[config.mk]
export PLATFORM = ihp-sg13g2
export DESIGN_NAME = hazard_unit
export DESIGN_NICKNAME = d
export VERILOG_FILES = /design/src/rtl/cpu_types_pkg.sv /design/src/rtl/sat_counter.sv /design/src/rtl/hazard_unit.sv
export SDC_FILE = /design/constraint.sdc
export NUM_CORES = 1
export LEC_CHECK = 0
export ABC_AREA = 1
export BUFFER_PORTS_ARGS = -buffer_cell sg13g2_buf_4
export CORE_MARGIN = 30
export CORE_UTILIZATION = 48
export CTS_CLUSTER_DIAMETER = 80
export CTS_CLUSTER_SIZE = 6
export DETAILED_ROUTE_END_ITERATION = 12
export PLACE_DENSITY = 0.88
export REMOVE_ABC_BUFFERS = 1
export SETUP_SLACK_MARGIN = 0.05
export SLEW_MARGIN = 30
export SYNTH_ARGS = -nofsm -noshare
export SYNTH_HDL_FRONTEND = slang
export SYNTH_SLANG_ARGS = --single-unit
[constraint.sdc]
create_clock -name CLK -period 1.8 [get_ports CLK]
set_input_delay 0.27 -clock CLK [delete_from_list [all_inputs] [get_ports CLK]]
set_output_delay 0.27 -clock CLK [all_outputs]
set_load 0.05 [all_outputs]
[src/rtl/cpu_types_pkg.sv]
// Shared CPU datapath types: instruction fields, opcodes and hazard-control FSM states.
package cpu_types_pkg;

    typedef logic [31:0] word_t;
    typedef logic [4:0]  regbits_t;

    typedef enum logic [5:0] {
        RTYPE = 6'b000000,
        BEQ   = 6'b000100,
        BNE   = 6'b000101,
        LW    = 6'b100011,
        SW    = 6'b101011,
        LL    = 6'b110000,
        SC    = 6'b111000,
        HALT  = 6'b111111
    } opcode_t;

    typedef enum logic {
        RUN    = 1'b0,
        HALTED = 1'b1
    } hazard_state_t;

    function automatic logic [5:0] op_of(input word_t instr);
        return instr[31:26];
    endfunction

    function automatic regbits_t rs_of(input word_t instr);
        return instr[25:21];
    endfunction

    function automatic regbits_t rt_of(input word_t instr);
        return instr[20:16];
    endfunction

endpackage

[src/rtl/sat_counter.sv]
// Saturating up-counter with synchronous clear and asynchronous active-high reset.
module sat_counter #(
    parameter int W = 16
) (
    input  logic         CLK,
    input  logic         RST,
    input  logic         inc,
    input  logic         clear,
    output logic [W-1:0] count
);
    logic [W-1:0] r_count;

    always_ff @(posedge CLK or posedge RST) begin
        if (RST) begin
            r_count <= '0;
        end else if (clear) begin
            r_count <= '0;
        end else if (inc && (r_count != '1)) begin
            r_count <= r_count + 1'b1;
        end
    end

    assign count = r_count;
endmodule

[src/rtl/hazard_unit.sv]
// Pipeline stall/flush control: dmem wait, taken branch, load-use, imem wait and halt,
// with saturating stall/flush event counters.
module hazard_unit
    import cpu_types_pkg::*;
#(
    parameter int CNT_W = 16
) (
    input  logic             CLK,
    input  logic             RST,
    input  logic             ihit,
    input  logic             dhit,
    input  word_t            ifid_instr,
    input  word_t            idex_instr,
    input  logic             exmem_dREN,
    input  logic             exmem_dWEN,
    input  logic             exmem_pcsrc,
    input  logic             exmem_halt,
    output logic             pc_en,
    output logic             ifid_en,
    output logic             idex_en,
    output logic             exmem_en,
    output logic             memwb_en,
    output logic             ifid_flush,
    output logic             idex_flush,
    output logic             exmem_flush,
    output logic             halted,
    output logic [CNT_W-1:0] stall_cnt,
    output logic [CNT_W-1:0] flush_cnt
);
    hazard_state_t r_state, w_state_next;

    logic w_dwait;
    logic w_ifid_uses_rt;
    logic w_idex_is_load;
    logic w_load_use;
    logic w_stall_inc;
    logic w_flush_inc;
    logic w_unused;

    assign w_dwait        = (exmem_dREN | exmem_dWEN) & ~dhit;
    assign w_ifid_uses_rt = op_of(ifid_instr) inside {RTYPE, SW, SC, BEQ, BNE};
    assign w_idex_is_load = op_of(idex_instr) inside {LW, LL};
    assign w_load_use     = w_idex_is_load && (rt_of(idex_instr) != '0) &&
                            ((rt_of(idex_instr) == rs_of(ifid_instr)) ||
                             (w_ifid_uses_rt && (rt_of(idex_instr) == rt_of(ifid_instr))));
    assign w_unused       = ^{ifid_instr[15:0], idex_instr[25:21], idex_instr[15:0]};

    always_ff @(posedge CLK or posedge RST) begin
        if (RST) begin
            r_state <= RUN;
        end else begin
            r_state <= w_state_next;
        end
    end

    always_comb begin
        w_state_next = r_state;
        pc_en        = 1'b0;
        ifid_en      = 1'b0;
        idex_en      = 1'b0;
        exmem_en     = 1'b0;
        memwb_en     = 1'b0;
        ifid_flush   = 1'b0;
        idex_flush   = 1'b0;
        exmem_flush  = 1'b0;
        halted       = 1'b0;
        w_stall_inc  = 1'b0;
        w_flush_inc  = 1'b0;
        // Gating on RST keeps every output low for the whole reset pulse, not just after the edge.
        if (!RST) begin
            case (r_state)
                RUN: begin
                    if (exmem_halt && !w_dwait) w_state_next = HALTED;
                    if (w_dwait) begin
                        w_stall_inc = 1'b1;
                    end else if (exmem_pcsrc) begin
                        pc_en       = 1'b1;
                        ifid_flush  = 1'b1;
                        idex_flush  = 1'b1;
                        exmem_flush = 1'b1;
                        memwb_en    = 1'b1;
                        w_flush_inc = 1'b1;
                    end else if (w_load_use) begin
                        idex_flush  = 1'b1;
                        exmem_en    = 1'b1;
                        memwb_en    = 1'b1;
                        w_stall_inc = 1'b1;
                    end else if (!ihit) begin
                        ifid_flush  = 1'b1;
                        idex_en     = 1'b1;
                        exmem_en    = 1'b1;
                        memwb_en    = 1'b1;
                        w_stall_inc = 1'b1;
                    end else begin
                        pc_en    = 1'b1;
                        ifid_en  = 1'b1;
                        idex_en  = 1'b1;
                        exmem_en = 1'b1;
                        memwb_en = 1'b1;
                    end
                end
                HALTED: begin
                    halted = 1'b1;
                end
                default: begin
                    w_state_next = RUN;
                end
            endcase
        end
    end

    sat_counter #(.W(CNT_W)) u_stall_cnt (
        .CLK   (CLK),
        .RST   (RST),
        .inc   (w_stall_inc),
        .clear (1'b0),
        .count (stall_cnt)
    );

    sat_counter #(.W(CNT_W)) u_flush_cnt (
        .CLK   (CLK),
        .RST   (RST),
        .inc   (w_flush_inc),
        .clear (1'b0),
        .count (flush_cnt)
    );
endmodule

## After elaboration in Yosys (flattened, before gate mapping)

Cells that the tools add are included.

- Register bits: 33
- Logic and storage cells: 76

- Add/sub/neg operators: 2
- Eq/ne operators: 10
- Muxes and demuxes: 46
- Bitwise gates (word level): 3
- Reduce and logical (&&, ||, !) cells: 12

Operators by type and width:

| operator | count |
|---|---|
| $mux W1 | 46 |
| $add A16 B1 Y16 const B | 2 |
| $ne A16 B16 Y1 const B | 2 |
| $eq A6 B6 Y1 const B | 4 |
| $eq A6 B3 Y1 const B | 2 |
| $eq A5 B5 Y1 | 2 |
| $reduce_bool A5 Y1 | 2 |
| $logic_and A1 B1 Y1 | 6 |
| $logic_not A6 Y1 | 1 |
| $reduce_bool A2 Y1 | 1 |
| $and A1 B1 Y1 | 1 |
| $logic_not A1 Y1 | 1 |
| $logic_or A1 B1 Y1 | 1 |
| $not A1 Y1 | 1 |
| $or A1 B1 Y1 | 1 |

## Depth between registers and ports, before layout

- Depth in word-level cells: 11
- Gate-level depth with buffers: 16
- Gate-level depth less buffers: 15

## Modules after synthesis

A second synthesis with hierarchy kept.

- Cells, all modules: 331
- Area total of the unflattened synthesis: 4071.5 µm²

By module, submodules not included:

| module | times used | cells each | area an instance (µm²) | sequential area each (µm²) |
|---|---|---|---|---|
| sat_counter | 2 | 128 | 1689.2 | 783.8 |
| hazard_unit | 1 | 75 | 693.1 | 49.0 |

## Worst setup path after synthesis

Ideal clock, no wire load.

- Path kind: register to register
- Start: register u_flush_cnt.r_count[0], in the netlist u_flush_cnt.count[0]
- End: register u_flush_cnt.r_count[3], in the netlist u_flush_cnt.count[3]
- Library setup time: 0.120 ns
- Arrival time: 1.637 ns
- Slack: 0.043 ns
- Stages on the path, launching flop included: 17
- Clock period less this slack: 1.757 ns
- Cell sequence: dfrbpq_1 nand2_2 nor2b_2 nand2_2 nor2b_2 nand3_1 nor2b_2 nand2_2 nor2b_2 nand2_2 nor3_2 nand3b_1 buf_4 nand2_2 buf_8 nand2_1 nand2_1

- Word-level cells in the longest chain between the ends: 2
- Elaborated cells on any way between the ends: 3
- Those cells by class: add/sub: 1; eq/ne: 1; reduce/logical: 1

Ends and longest elaborated chain:

| what | RTL line | source |
|---|---|---|
| start: declaration | sat_counter.sv:11 | `logic [W-1:0] r_count;` |
| start signal: assignment | sat_counter.sv:19 | `r_count <= r_count + 1'b1;` |
| branches (longest 2 deep; another with $add A16 B1 Y16) | n/a |  |

Several ways; the timed one is not identified.
A chain may end at the register's enable or synchronous reset.

## Final worst setup path

- Start: register u_flush_cnt.r_count[1], in the netlist u_flush_cnt.count[1]
- End: register u_flush_cnt.r_count[0], in the netlist u_flush_cnt.count[0]

- Word-level cells in the longest chain between the ends: 2

Ends and longest elaborated chain:

| what | RTL line | source |
|---|---|---|
| $ne A16 B16 Y1 | sat_counter.sv:18 | `end else if (inc && (r_count != '1)) begin` |
| $logic_and A1 B1 Y1 | sat_counter.sv:18 |  |

Every way passes these cells.

==> results.ini <==
[floorplanning]
rows = 23
start_util_pct = 49.47
die_height_um = 149.2
pin_count = 113
taps = 0
coreArea_sq_um = 7720
die_w_um = 149.2
die-area_sq_um = 22260

[setup_path]
start_kind = flop
path_cells = nand2_2 > nor2b_2 > nand2_2 > nor2b_2 > nand3_1 > nor2b_2 > nand2_2 > nor2b_2 > nand2_2 > nor3_2 > nand3b_1 > buf_2 > buf_1 > buf_1 > nand3_1 > nand2_1
worstPathArrival_ps = 1780
cpPeakStageDelay_ps = 200
worstPathRequired_ps = 1900
r2r-start = u_flush_cnt.count[1]
crit_start = u_flush_cnt.count[1]
path_buf_inv = 3
cp_slowest_cell = dfrbpq_2
path_class = flop to flop
crit_path_end_kind = flop
critPathMaxFanout = 4
crit_family = simple AND/OR/NAND/NOR gates

[sta]
relSlewSlack_pct = 90.87
clock.fmax_ghz = 0.5965
fin_skew_ps = 9.249
drv_fanout = 0
slew_violations = 0
setup_violations = 0
min_period_over_period_pct = 93.13
setup_ws_ps = 123.6
worst_slew_pin_slew_ps = 228.9
finalCriticalPeriod_ps = 1676
hold_viol_final = 0

[yosys]
syn_area_per_cell_sq_um = 13.54
synth_compound_area_share_pct = 3.278
muxShareOfSynthArea_pct = 0
ys_ff_latch = 33
yosys.area_share.xor_xnor_pct = 10.26
synth_area_sq_um = 3819
syn_inst = 282
synthDistinctLibCells = 26
yosysWarnings = 1
synth.yosys.seq_area_share_pct = 42.33
yosys.area_share.simple_pct = 37.53
synth_comb_area_leader = simple AND/OR/NAND/NOR gates

[placed_design]
portBuffers = 75
gp_congestion = 0.6010
dp_hpwl_um = 7949
dpl_worst_slack_ps = 6.905
postPlaceCellArea_sq_um = 5060
placed_cells_incl_taps = 375

[route]
via_per_inst = 5.182
ant_nets = 0
drtIter0Drc = 135
vias = 2130
wl_metal4_um = 296
drt_first_pass_iters = 4
wire_per_inst_um = 23.44
drt_wl_total_um = 9632
drc_errors = 0
wirelength_metal2_um = 4917
dr_wl_metal3_um = 4419

[clock_tree]
clk_latency_ps = 220
cts_tree = done
cts.sinks = 33
cts_buffers = 9
cts.clk_slew.worst_paths_ps = 40
cts.path.max_buffers = 2
cts_root_buffer = buf_4
htreeDepth = 3

[final_layout]
num-fill-cells = 371
drive_gt1_share_pct = 28.47
antenna_cells = 0
syn_to_final_growth_pct = 41.90
layout.nets = 478
final_area_sq_um = 5420
utilization_pct = 70.20
final_cells = 411

[power_and_ir_drop]
leakagePower_nw = 184.1
p_total_mw = 1.457
power_density_nw_per_um2 = 268.8
ir_drop_mv = 5.857

[min_path]
min_from = exmem_halt
hp-class = primary input to flop

[global_route]
grt_util_all_layers_pct = 5.780
grt_pass1_wl_um = 14110
grt_overflow_total = 0
grt_max_degree = 9
antenna_found_initial = 0
grt_pass1_vias = 2120

[run]
cap_violations = 0

[run_status]
outcome = finished clean

==> cell usage in the layout (no fill, tap or decap) <==
cell type,n
buf_4,86
nand2_1,75
inv_1,36
nand3_1,36
buf_1,36
dfrbpq_1,29
nor2_1,27
xnor2_1,17
xor2_1,10
nand2_2,8
a21oi_1,8
nor2b_2,4
nor3_2,4
nor3_1,4
buf_8,4
dfrbpq_2,4
o21ai_1,3
nor2b_1,3
buf_2,3
nor2_2,2
nand2b_1,2
inv_2,2
nand4_1,2
a21o_1,2
nor4_1,1
or2_1,1
and2_1,1
nand3b_1,1
==> what timing repair did <==
| action | CTS | global route |
|---|---|---|
| setup endpoints to repair | 11 | 27 |
| pin swaps | 1 | 9 |
| setup buffers | 2 | 18 |
| hold buffers | 0 | 0 |
| gates resized for setup | 1 | 9 |
==> report_power, final <==
group | switching (mW) | internal, mW
registers | 0.000992 | 0.988
logic | 0.0397 | 0.0532
clock network | 0.180 | 0.195
total | 0.221 | 1.24
==> state kept, by name, indices dropped and copies added, names as in the netlist <==
name / cells
r_state: 1
u_flush_cnt.count: 16
u_stall_cnt.count: 16
==> cell families (layout without fill, tap and decap cells) <==
family          after synthesis  after routing
xor+xnor                     27             27
buf+inv                      38            167
simple gates                171            171
compound gates               13             13
flops                        33             33
==> synth_stat cells <==
cell type	number	share of area [%]
nand2_1	75	14
nand3_1	36	8.6
dfrbpq_1	33	42
inv_1	31	4.4
nor2_1	28	5.3
xnor2_1	17	6.5
xor2_1	10	3.8
a21oi_1	8	1.9
nand2_2	8	2.3
nor2b_2	4	1.3
nor3_1	4	0.95
nor3_2	4	1.7
buf_1	3	0.57
nor2b_1	3	0.71
o21ai_1	3	0.71
a21o_1	2	0.67
buf_4	2	0.76
nand2b_1	2	0.48
nand4_1	2	0.57
and2_1	1	0.24
buf_2	1	0.24
buf_8	1	0.62
nand3b_1	1	0.33
nor2_2	1	0.29
nor4_1	1	0.29
or2_1	1	0.24
==> final timing paths <==
| check | end | slack, ps | cells after the start |
|---|---|---|---|
| max | u_flush_cnt.count[0] | 120 | 16 |
| min in group asynchronous | r_state | 280 | 2 |
| min reg2reg | r_state | 300 | 2 |
| min | r_state | 230 | 3 |
| max in group asynchronous | u_flush_cnt.count[10] | 1000 | 5 |
| max reg2reg | u_flush_cnt.count[0] | 120 | 16 |
==> cell type report <==
cell class              count  area [sq um]  share of cell area, %
multi-input cells         211          1954                  36.06
flip-flops and latches     33          1624                  29.96
repair buffers            120          1501                  27.69
inverters                  31         172.4                  3.180
clock buffers               9         130.6                  2.410
clock inverters             7         38.10                 0.7030
==> through the flow <==
stage / setup TNS (ps) / hold slack [ps]
2_1_floorplan: -4819 / 273.1
3_3_place_gp: 0 / 286.2
3_5_place_dp: 0 / 290.9
4_1_cts: 0 / 218.6
5_1_grt: -7.734 / 210.5
6_report: 0 / 229.6
==> layer usage <==
layer / vias to the layer above / GRT usage [%] / share of wire [%]
Metal1: 1170 / - / -
Metal2: 916 / 14.16 / 51
Metal3: 44 / 9.468 / 46
Metal4: 0 / 0 / 3.1
Metal5: - / 0 / 0
==> worst reg2reg max path: stages (launching register included) <==
cell and delay, ps:
dfrbpq_2 200, nand2_2 60, nor2b_2 70, nand2_2 70
nor2b_2 70, nand3_1 120, nor2b_2 90, nand2_2 70
nor2b_2 70, nand2_2 80, nor3_2 130, nand3b_1 140
buf_2 130, buf_1 90, buf_1 70, nand3_1 40
nand2_1 50
Note: power is estimated with default switching activity, not from simulation.
